**config.mk**
```make
export PLATFORM = asap7
export DESIGN_NAME = spi_master_flat
export DESIGN_NICKNAME = d
export VERILOG_FILES = /design/src/rtl/spi_master_if.sv /design/src/rtl/spi_master.sv /design/src/flat_wrapper.sv
export SDC_FILE = /design/constraint.sdc
export NUM_CORES = 1
export LEC_CHECK = 0
export ABC_AREA = 1
export BUFFER_PORTS_ARGS = -buffer_cell BUFx2_ASAP7_75t_R
export CAP_MARGIN = 20
export CORE_UTILIZATION = 55
export CORNER = BC
export CTS_CLUSTER_SIZE = 20
export DETAILED_ROUTE_END_ITERATION = 10
export GPL_ROUTABILITY_DRIVEN = 0
export PLACE_DENSITY = 0.77
export SYNTH_ARGS = -nofsm -noshare
export SYNTH_HDL_FRONTEND = slang
export SYNTH_SLANG_ARGS = --single-unit
export TNS_END_PERCENT = 1
```
**constraint.sdc**
```tcl
# times in ps, capacitances in fF
create_clock -name clk -period 400 [get_ports clk]
set_clock_uncertainty 10 [all_clocks]
set_input_delay 60 -clock clk [delete_from_list [all_inputs] [get_ports clk]]
set_output_delay 60 -clock clk [all_outputs]
set_load 3 [all_outputs]
```
**src/rtl/spi_master_if.sv**
```systemverilog
// Signal bundle between the SPI master and its user/serial side.
// dbg_state exposes the master's FSM state for checkers.
interface spi_master_if;
    logic       start;
    logic [7:0] tx_data;
    logic       busy;
    logic       done;
    logic [7:0] rx_data;
    logic       sclk;
    logic       mosi;
    logic       miso;
    logic       ss_n;
    logic [1:0] dbg_state;

    modport master (
        input  start, tx_data, miso,
        output busy, done, rx_data, sclk, mosi, ss_n, dbg_state
    );

    modport slave (
        output start, tx_data, miso,
        input  busy, done, rx_data, sclk, mosi, ss_n, dbg_state
    );
endinterface

```
**src/rtl/spi_master.sv**
```systemverilog
// SPI mode-0 master: one byte per transfer, MSB first, SCLK half-period = CLK_DIV clocks.
// Define SPI_MASTER_BURST_EN to chain transfers without releasing ss_n (start in last HOLD cycle).
module spi_master #(
    parameter int CLK_DIV = 4
) (
    input  logic         clk,
    input  logic         rst,
    spi_master_if.master bus
);
    // Handshake: start is sampled only while busy=0 (IDLE); the accepting edge raises busy.
    // done pulses for one cycle when rx_data takes the new byte; start in that cycle is accepted.
    typedef enum logic [1:0] {
        ST_IDLE  = 2'd0,
        ST_SETUP = 2'd1,
        ST_XFER  = 2'd2,
        ST_HOLD  = 2'd3
    } state_t;

    localparam logic [7:0] DIV_M1 = 8'(CLK_DIV - 1);

    state_t     r_state, w_state;
    logic [7:0] r_cnt, w_cnt;
    logic [3:0] r_half, w_half;
    logic       r_sclk, w_sclk;
    logic       r_ss_n, w_ss_n;
    logic       r_busy, w_busy;
    logic       r_done, w_done;
    logic [7:0] r_tx, w_tx;
    logic [7:0] r_rx, w_rx;
    logic [7:0] r_rx_data, w_rx_data;
    logic       w_phase_end;

    assign w_phase_end = (r_cnt == DIV_M1);

    always_comb begin
        w_state   = r_state;
        w_cnt     = r_cnt;
        w_half    = r_half;
        w_sclk    = r_sclk;
        w_ss_n    = r_ss_n;
        w_busy    = r_busy;
        w_done    = 1'b0;
        w_tx      = r_tx;
        w_rx      = r_rx;
        w_rx_data = r_rx_data;
        case (r_state)
            ST_IDLE: begin
                if (bus.start) begin
                    w_tx    = bus.tx_data;
                    w_ss_n  = 1'b0;
                    w_busy  = 1'b1;
                    w_cnt   = 8'd0;
                    w_state = ST_SETUP;
                end
            end
            ST_SETUP: begin
                if (w_phase_end) begin
                    w_cnt   = 8'd0;
                    w_half  = 4'd0;
                    w_sclk  = 1'b1;
                    w_rx    = {r_rx[6:0], bus.miso};
                    w_state = ST_XFER;
                end else begin
                    w_cnt = r_cnt + 8'd1;
                end
            end
            ST_XFER: begin
                if (w_phase_end) begin
                    w_cnt = 8'd0;
                    if (r_half == 4'd15) begin
                        w_state = ST_HOLD;
                    end else begin
                        w_half = r_half + 4'd1;
                        w_sclk = ~r_sclk;
                        // Even half-periods are high, so r_sclk=0 here means a rising edge.
                        if (!r_sclk) begin
                            w_rx = {r_rx[6:0], bus.miso};
                        end else if (r_half < 4'd14) begin
                            w_tx = {r_tx[6:0], 1'b0};
                        end
                    end
                end else begin
                    w_cnt = r_cnt + 8'd1;
                end
            end
            ST_HOLD: begin
                if (w_phase_end) begin
                    w_cnt     = 8'd0;
                    w_done    = 1'b1;
                    w_rx_data = r_rx;
`ifdef SPI_MASTER_BURST_EN
                    if (bus.start) begin
                        w_tx    = bus.tx_data;
                        w_half  = 4'd0;
                        w_sclk  = 1'b1;
                        w_rx    = {r_rx[6:0], bus.miso};
                        w_state = ST_XFER;
                    end else begin
                        w_ss_n  = 1'b1;
                        w_busy  = 1'b0;
                        w_tx    = 8'd0;
                        w_state = ST_IDLE;
                    end
`else
                    w_ss_n  = 1'b1;
                    w_busy  = 1'b0;
                    w_tx    = 8'd0;
                    w_state = ST_IDLE;
`endif
                end else begin
                    w_cnt = r_cnt + 8'd1;
                end
            end
            default: begin
                w_state = ST_IDLE;
            end
        endcase
    end

    always_ff @(posedge clk or posedge rst) begin
        if (rst) begin
            r_state   <= ST_IDLE;
            r_cnt     <= 8'd0;
            r_half    <= 4'd0;
            r_sclk    <= 1'b0;
            r_ss_n    <= 1'b1;
            r_busy    <= 1'b0;
            r_done    <= 1'b0;
            r_tx      <= 8'd0;
            r_rx      <= 8'd0;
            r_rx_data <= 8'd0;
        end else begin
            r_state   <= w_state;
            r_cnt     <= w_cnt;
            r_half    <= w_half;
            r_sclk    <= w_sclk;
            r_ss_n    <= w_ss_n;
            r_busy    <= w_busy;
            r_done    <= w_done;
            r_tx      <= w_tx;
            r_rx      <= w_rx;
            r_rx_data <= w_rx_data;
        end
    end

    // mosi is the top of the tx shift register, which is cleared when the frame ends.
    assign bus.mosi      = r_tx[7];
    assign bus.sclk      = r_sclk;
    assign bus.ss_n      = r_ss_n;
    assign bus.busy      = r_busy;
    assign bus.done      = r_done;
    assign bus.rx_data   = r_rx_data;
    assign bus.dbg_state = r_state;
endmodule

```
**src/flat_wrapper.sv**
```systemverilog
// flat-port wrapper written by rule: the top's interface ports become plain ports
module spi_master_flat 
#(
    parameter int CLK_DIV = 4
)
  (clk, rst, bus_start, bus_tx_data, bus_miso, bus_busy, bus_done, bus_rx_data, bus_sclk, bus_mosi, bus_ss_n, bus_dbg_state);
  spi_master_if bus_i ();
  input  logic clk;
  input  logic rst;
  input wire logic [$bits(bus_i.start)-1:0] bus_start;
  input wire logic [$bits(bus_i.tx_data)-1:0] bus_tx_data;
  input wire logic [$bits(bus_i.miso)-1:0] bus_miso;
  output wire logic [$bits(bus_i.busy)-1:0] bus_busy;
  output wire logic [$bits(bus_i.done)-1:0] bus_done;
  output wire logic [$bits(bus_i.rx_data)-1:0] bus_rx_data;
  output wire logic [$bits(bus_i.sclk)-1:0] bus_sclk;
  output wire logic [$bits(bus_i.mosi)-1:0] bus_mosi;
  output wire logic [$bits(bus_i.ss_n)-1:0] bus_ss_n;
  output wire logic [$bits(bus_i.dbg_state)-1:0] bus_dbg_state;
  assign bus_i.start = bus_start;
  assign bus_i.tx_data = bus_tx_data;
  assign bus_i.miso = bus_miso;
  assign bus_busy = bus_i.busy;
  assign bus_done = bus_i.done;
  assign bus_rx_data = bus_i.rx_data;
  assign bus_sclk = bus_i.sclk;
  assign bus_mosi = bus_i.mosi;
  assign bus_ss_n = bus_i.ss_n;
  assign bus_dbg_state = bus_i.dbg_state;
  spi_master #(.CLK_DIV(CLK_DIV)) u_core (.clk(clk), .rst(rst), .bus(bus_i));
endmodule
```
# Word-level counts from Yosys, hierarchy flattened
# Cells that the tools add are included.
# word_totals
register_bits	42
out_inout_bits	15
input_bits	12
word_cells	75
# op_classes
eq_ne	14
n_addsub	2
magnitude_cmp	1
n_reduce_logical	11
bitwise	1
mux	36
# ops
operator	n
8-bit two-way mux	12
8-bit one-hot mux with 2 select lines	2
8-bit one-hot mux with 3 select lines	1
4-bit two-way mux	3
2-bit by 1-bit inequality test with 1-bit output, second input constant	6
2-bit two-way mux	5
5-bit AND reduction	2
8-bit by 1-bit adder with 8-bit output, second input constant	1
8-bit by 2-bit == test with 1-bit output, second input constant	1
1-bit two-way mux	8
2-bit one-hot mux with 4 select lines	1
4-bit one-hot mux with 2 select lines	1
7-bit AND reduction	1
2-bit inequality test, second input constant	3
1-bit one-hot mux with 2 select lines	3
4-bit by 1-bit adder with 4-bit output, second input constant	1
2-bit == test, second input constant	2
4-bit == test, second input constant	1
4-bit less-than comparator, second input constant	1
4-bit AND reduction	1
2-bit nonzero test	2
3-bit AND reduction	1
3-bit nonzero test	1
3-bit OR reduction	1
4 further kinds	4

# Depth between registers and ports, before layout
# Gate-level depths: netlist of run 1.
# depth
ltp_word	6
ltp_mapped	8
mapped_depth_nobuf	7

# Least setup slack after synthesis of run 1
# OpenSTA, ideal clock, no wires.
# synth_path
kind	reg2reg
from	reg u_core.r_cnt[0]
to	reg u_core.r_rx_data[0] (netlist: u_core.bus.rx_data[0])
path_slack_ps	210.0
stages_incl_launch_ff	8
setup_time_ps	14.7
period_less_slack_ps	190.0
required_ps	375.3
n_path_buf	2
arrival_ps	165.3
cell_sequence	DFFASRHQNx1 > INVx2 > NAND2x1 > NOR2x1 > AND3x1 > BUFx3 > BUFx6f > AO21x1
# synth_via
elab_chain_len	2
# synth_lines
element	line_no	source
start: declaration	spi_master.sv:22	logic [7:0] r_cnt, w_cnt;
start signal: assignment	spi_master.sv:134	r_cnt <= w_cnt;
8-bit by 2-bit == test with 1-bit output	spi_master.sv:33	assign w_phase_end = (r_cnt == DIV_M1);
2-bit AND reduction (no source line)	n/a	
end signal: assignment	spi_master.sv:142	r_rx_data <= w_rx_data;
end: declaration	spi_master.sv:30	logic [7:0] r_rx_data, w_rx_data;
# Every way passes these cells.
# A chain may end at the register's enable or synchronous reset.

# Worst setup path after layout of run 1
# layout_path
from	reg u_core.r_state[1] (netlist: u_core.bus.dbg_state[1])
to	reg u_core.r_tx[3]
# layout_via
elab_chain_len	3
word_cells_on_any_way	12
classes_between	eq/ne: 8; mux: 1; reduce/logical: 3
# layout_lines
element	line_no	source
start: declaration	spi_master.sv:21	state_t r_state, w_state;
start signal: assignment	spi_master.sv:133	r_state <= w_state;
2-bit == test / 2-bit logical NOT (equally long branches)	spi_master.sv:46	case (r_state)
2-bit by 1-bit inequality test with 1-bit output (no source line), or another cell as far along	n/a	
7-bit AND reduction (no source line)	n/a	
end signal: assignment	spi_master.sv:140	r_tx <= w_tx;
end: declaration	spi_master.sv:28	logic [7:0] r_tx, w_tx;
# Several ways; a longest one is shown, not always the timed one.

==> results of run 1 <==
cell families (layout without fill, tap and decap cells):
logic type / count (synthesis) / count (layout)
other: 1 / 42
DFF: 42 / 42
xor gates and xnor gates: 2 / 2
AOI/OAI and AO/OA: 72 / 72
and+or+nand+nor: 88 / 88
buffers and inverters: 57 / 85
per-layer routing:
layer / wire length, um / global-route usage [%] / up-vias
M4: 48 / 2.22 / 19
M5: 21 / 2.39 / 0
M2: 207 / 16.4 / 1312
M3: 278 / 13.9 / 104
M1: - / - / 930
M6: 0 / 0 / 0
M7: 0 / 0 / -
area by class of cell:
| cell class | count | area share [%] |
|---|---|---|
| inverters | 50 | 5.49 |
| tie cells | 42 | 4.33 |
| clock inverters | 1 | 0.206 |
| flip-flops and latches | 42 | 37.5 |
| well taps | 60 | 4.12 |
| multi-input cells | 162 | 41.9 |
| repair buffers | 27 | 4.67 |
| clock buffers | 7 | 1.82 |
Yosys cell counts, drive strengths merged:
cell type / n / area (um2)
INV: 50 / 2.33
AOI211: 8 / 1.40
AO21: 16 / 1.40
NOR2: 33 / 2.95
NAND2: 34 / 3.27
OAI21: 18 / 2.10
XOR2: 1 / 0.160
AND3: 3 / 0.262
AND2: 2 / 0.175
TIEHI: 1 / 0.0437
OA21: 4 / 0.408
XNOR2: 1 / 0.160
NAND3: 12 / 1.92
NOR3: 1 / 0.160
BUF: 7 / 0.831
DFFASRHQN: 42 / 15.9
AND4: 1 / 0.102
AOI21: 17 / 1.98
AO22: 7 / 0.919
AO32: 2 / 0.233
OR2: 2 / 0.175
worst reg2reg max path, stage delays in order (launching register included):
cell and delay [ps]:
DFFASRHQNx1 85, NAND2x1 45, NOR2x1 26, AOI21x1 52
NAND3x1 17, NAND2x1 10
worst paths after layout:
path | startpoint | depth (start not counted) | endpoint | slack, ps
max reg2reg | u_core.bus.dbg_state[1] | 5 | u_core.r_tx[3] | 146
max in group asynchronous | rst | 3 | u_core.bus.rx_data[0] | 266
min in group asynchronous | rst | 2 | u_core.r_tx[3] | 40
min | bus_miso | 3 | u_core.r_rx[0] | 21
min reg2reg | u_core.bus.sclk | 1 | u_core.bus.sclk | 34
max | u_core.bus.dbg_state[1] | 5 | u_core.r_tx[3] | 146
through the flow:
stage          worst slack [ps]  cell area [um2]  utilization [%]  cells
3_5_place_dp                151             41.6             63.0    383
5_1_grt                     135             42.5             64.3    391
6_report                    146             42.5             64.3    391
2_1_floorplan               210             38.7                -    303
3_3_place_gp                154             41.6             63.0    383
4_1_cts                     148             42.5             64.3    391
where the power goes:
part           total (uW)  switching (uW)  internal (uW)
clock                 100            53.2           46.9
combinational        12.3            8.91           3.37
sequential           93.1          0.0529           93.0
total                 205            62.1            143
registers in the layout, indices dropped and copies added (netlist names):
register              flops
u_core.bus.busy           1
u_core.bus.dbg_state      2
u_core.bus.done           1
u_core.bus.rx_data        8
u_core.bus.sclk           1
u_core.bus.ss_n           1
u_core.r_cnt              8
u_core.r_half             4
u_core.r_rx               8
u_core.r_tx               8
==> results.sh, run 1 <==
export IMPL_via_count=2365
export IMPL_end_kind="flop"
export IMPL_wl_per_cell_um=1.42
export IMPL_drive_gt1_share_pct=16.6
export IMPL_cts_tree="done"
export IMPL_cts_resized_gates=0
export IMPL_drc=0
export IMPL_final_setup_viol_count=0
export IMPL_finalCriticalPeriod_ps=254
export IMPL_slew_headroom_pct=54.4
export IMPL_path_buf_inv=0
export IMPL_required_ps=420
export IMPL_grt_pass1_vias=2201
export IMPL_yosys_warnings=1
export IMPL_synth_comb_area_leader="simple AND/OR/NAND/NOR gates"
export IMPL_synth_compound_gate_area_share_pct=22.9
export IMPL_critPathMaxFanout=15
export IMPL_crit_top_cell="NAND2x1"
export IMPL_synth_area_um2=36.9
export IMPL_ios=27
export IMPL_clock_path_buffers=2
export IMPL_multi_input_area_um2=17.8
export IMPL_outcome="complete, no violations"
export IMPL_period_share_pct=63.6
export IMPL_start_kind="flop"
export IMPL_clock_latency_ps=40
export IMPL_clk_pin_slew_ps=30
export IMPL_core_area_um2=66.0
export IMPL_layout_commonest_cell="INVx1"
export IMPL_crit_type="reg2reg"
export IMPL_setup_tns_ps=0
export IMPL_crit_slowest_cell="DFFASRHQNx1"
export IMPL_irDropWorstVdd_mv=1.74
export IMPL_numCtsBuffers=5
export IMPL_yosys_register_bits=42
export IMPL_p_leak_uw=0.0209
export IMPL_nets=342
export IMPL_rsz0062_at_grt="false"
export IMPL_first_iter_violations=44
export IMPL_syn_to_final_growth_pct=15.1
export IMPL_io_buffers=26
export IMPL_dp_hpwl_um=420
export IMPL_tightest_slew_ps=146
export IMPL_cp_top_family="simple AND/OR/NAND/NOR gates"
export IMPL_cap_violations=0
export IMPL_avgSynthCellArea_um2=0.141
export IMPL_maxSlewViolCount=0
export IMPL_vias_per_cell=6.05
export IMPL_start_util_pct=55.9
export IMPL_grt_first_pass_wirelength_um=946
export IMPL_hold_path_class="in2reg"
export IMPL_cts_sinks=42
export IMPL_fmax_mhz=3930
export IMPL_hold_buffers=0
export IMPL_cp_arrival_ps=275
export IMPL_critPathMaxStageDelay_ps=85
export IMPL_yosys_area_share_simple_pct=24.4
export IMPL_diodes=0
export IMPL_grt_max_degree=24
export IMPL_ant_nets=0
export IMPL_synth_distinct_cells=28
export IMPL_grt_overflow=0
export IMPL_whs_ps=21.4
export IMPL_register_area_um2=15.9
export IMPL_row_count=30
export IMPL_crit_chain="NAND2x1 -> NOR2x1 -> AOI21x1 -> NAND3x1 -> NAND2x1"
export IMPL_die_w_um=10.2
export IMPL_yosys_area_share_adder_pct=0
export IMPL_synth_seq_area_share_pct=43.1
export IMPL_grt_use_total_pct=7.12
export IMPL_hold_violations=0
export IMPL_design_die_area_um2=104
export IMPL_die_h_um=10.2
export IMPL_synth_xor_xnor_area_share_pct=0.869
export IMPL_finalWirelength_um=556
export IMPL_fillers=371
export IMPL_netlist_instances=262
export IMPL_drt_first_pass_iters=2
export IMPL_root_buffer="BUFx2"
export IMPL_finalPower_uw=205
export IMPL_cts_max_level=2
export IMPL_final_cell_mix="46 x INVx1, 42 x DFFASRHQNx1, 42 x TIEHIx1, 32 x NOR2x1, 31 x BUFx2"
export IMPL_power_density_mw_per_mm2=4840
export IMPL_cts_setup_buffers=0
Note: power is estimated with default switching activity, not from simulation.
==> run 2: changes to the inputs <==
clock period = 267 ps   (was 400 ps; I/O delays follow)
==> results.sh, run 2 (same netlist as run 1, synthesis figures left out) <==
export IMPL_outcome="complete, no violations"
export IMPL_fmax_mhz=4560
export IMPL_drc=0
export IMPL_cap_violations=0
export IMPL_clock_latency_ps=42
export IMPL_finalPower_uw=278
export IMPL_numCtsBuffers=5
export IMPL_grt_max_degree=43
export IMPL_grt_use_total_pct=7.37
export IMPL_ios=27
export IMPL_start_kind="flop"
export IMPL_root_buffer="BUFx2"
export IMPL_cp_top_family="flip-flops"
export IMPL_irDropWorstVdd_mv=1.75
export IMPL_grt_overflow=0
export IMPL_rsz0062_at_grt="false"
export IMPL_hold_path_class="in2reg"
export IMPL_hold_violations=0
export IMPL_cts_setup_buffers=0
export IMPL_drt_first_pass_iters=2
export IMPL_first_iter_violations=52
export IMPL_layout_commonest_cell="INVx1"
export IMPL_start_util_pct=55.9
export IMPL_final_setup_viol_count=0
export IMPL_diodes=0
export IMPL_r2r_start="u_core.bus.dbg_state[0]"
export IMPL_crit_chain="BUFx3 -> NAND2x2 -> INVx1 -> OAI21x1 -> NAND2x2 -> OAI21x1 -> NAND2x1"
export IMPL_core_area_um2=66.0
export IMPL_register_area_um2=15.9
export IMPL_crit_slowest_cell="DFFASRHQNx1"
export IMPL_design_die_area_um2=104
export IMPL_finalWirelength_um=559
export IMPL_dr_wl_m3_um=282
export IMPL_reg2reg_depth=7
export IMPL_nets=347
export IMPL_clk_pin_slew_ps=31
export IMPL_multi_input_area_um2=17.8
export IMPL_grt_first_pass_wirelength_um=974
export IMPL_hold_end="u_core.r_cnt[5]"
export IMPL_ant_nets=0
export IMPL_rrSetupSlack_ps=48
export IMPL_slew_headroom_pct=71.2
export IMPL_vias_per_cell=5.97
export IMPL_crit_type="reg2reg"
export IMPL_finalCriticalPeriod_ps=219
export IMPL_critPathMaxFanout=10
export IMPL_grt_pass1_vias=2271
export IMPL_wl_m2_um=210
export IMPL_cts_sinks=42
export IMPL_critPathMaxStageDelay_ps=63
export IMPL_p_leak_uw=0.0212
export IMPL_wl_per_cell_um=1.41
export IMPL_io_buffers=26
export IMPL_maxSlewViolCount=0
export IMPL_tightest_slew_ps=92.3
export IMPL_end_kind="flop"
export IMPL_period_share_pct=82.1
export IMPL_dp_hpwl_um=428
export IMPL_die_w_um=10.2
export IMPL_worstHoldStart="bus_start"
export IMPL_cts_tree="done"
export IMPL_power_density_mw_per_mm2=6510
export IMPL_cp_arrival_ps=237
export IMPL_required_ps=285
export IMPL_fillers=398
export IMPL_setup_tns_ps=0
export IMPL_whs_path_depth=3
export IMPL_r2r_end="u_core.r_tx[7]"
export IMPL_dr_wl_m4_um=44
export IMPL_row_count=30
export IMPL_die_h_um=10.2
export IMPL_final_cell_mix="46 x INVx1, 42 x DFFASRHQNx1, 42 x TIEHIx1, 32 x NOR2x1, 32 x BUFx2"
export IMPL_clock_path_buffers=2
export IMPL_drive_gt1_share_pct=17.9
export IMPL_path_buf_inv=2
export IMPL_syn_to_final_growth_pct=15.5
export IMPL_via_count=2363
export IMPL_cts_max_level=2
[run 2: cell types whose count changed in the layout (fill, tap and decap cells not counted)]
cell	delta
BUFx12	-1
INVx3	+2
INVx4	-1
BUFx3	+4
INVx5	+1
BUFx8	-1
BUFx2	+1
[run 2: final cells by class]
| class | instances | area share, % |
|---|---|---|
| clock buffer | 5 | 0.855 |
| timing repair buffer | 32 | 5.64 |
| clock inverter | 3 | 0.581 |
| tap | 60 | 4.10 |
| tie | 42 | 4.31 |
| sequential | 42 | 37.3 |
| multi-input combinational | 162 | 41.7 |
| inverter | 50 | 5.47 |
[run 2: worst reg2reg max path, stage by stage (launching register included)]
cell,delay [ps]
DFFASRHQNx1,63
BUFx3,26
NAND2x2,10
INVx1,28
OAI21x1,21
NAND2x2,26
OAI21x1,13
NAND2x1,11
[run 2: power breakdown]
group	leakage, uW	total [uW]	switching (uW)	internal [uW]
Clock	0.000397	120	86.5	33.4
Combinational	0.0164	18.5	13.2	5.26
Sequential	0.00439	139	0.0775	139
[run 2: timing repair]
action,in CTS,in global routing
hold endpoints to repair,1,0
resized for setup,0,0
hold buffers,1,0
[run 2: metal layers]
metal,part of all wire [%],global-route usage (%),vias to the layer above
M1,-,-,940
M2,38,16.5,1302
M3,50,14.9,100
M4,7.9,2.10,21
M5,3.9,2.56,0
M6,0,0,0
M7,0,0,-
[run 2: worst max-delay path by stage]
| stage | slack, ps | start | endpoint | cells after the start |
|---|---|---|---|---|
| 3_3_place_gp | 55 | u_core.bus.dbg_state[1] | u_core.r_cnt[6] | 5 |
| 6_report | 48 | u_core.bus.dbg_state[0] | u_core.r_tx[7] | 7 |
| 5_1_grt | 40 | u_core.bus.dbg_state[0] | u_core.r_tx[1] | 7 |
| 3_5_place_dp | 53 | u_core.bus.dbg_state[1] | u_core.r_cnt[6] | 5 |
| 4_1_cts | 48 | u_core.bus.dbg_state[1] | u_core.r_cnt[7] | 6 |
| 2_1_floorplan | 77 | u_core.r_cnt[0] | u_core.bus.rx_data[0] | 7 |
[run 2: stage by stage]
stage	std cells	worst slack [ps]	instance area (um2)	hold slack [ps]	util, %
6_report	396	47.7	42.6	7.94	64.5
5_1_grt	396	40.1	42.6	6.33	64.5
4_1_cts	396	47.5	42.6	7.60	64.5
3_5_place_dp	387	53.4	41.9	34.0	63.5
3_3_place_gp	387	54.7	41.9	34.3	63.5
2_1_floorplan	303	77.0	38.7	30.5	-
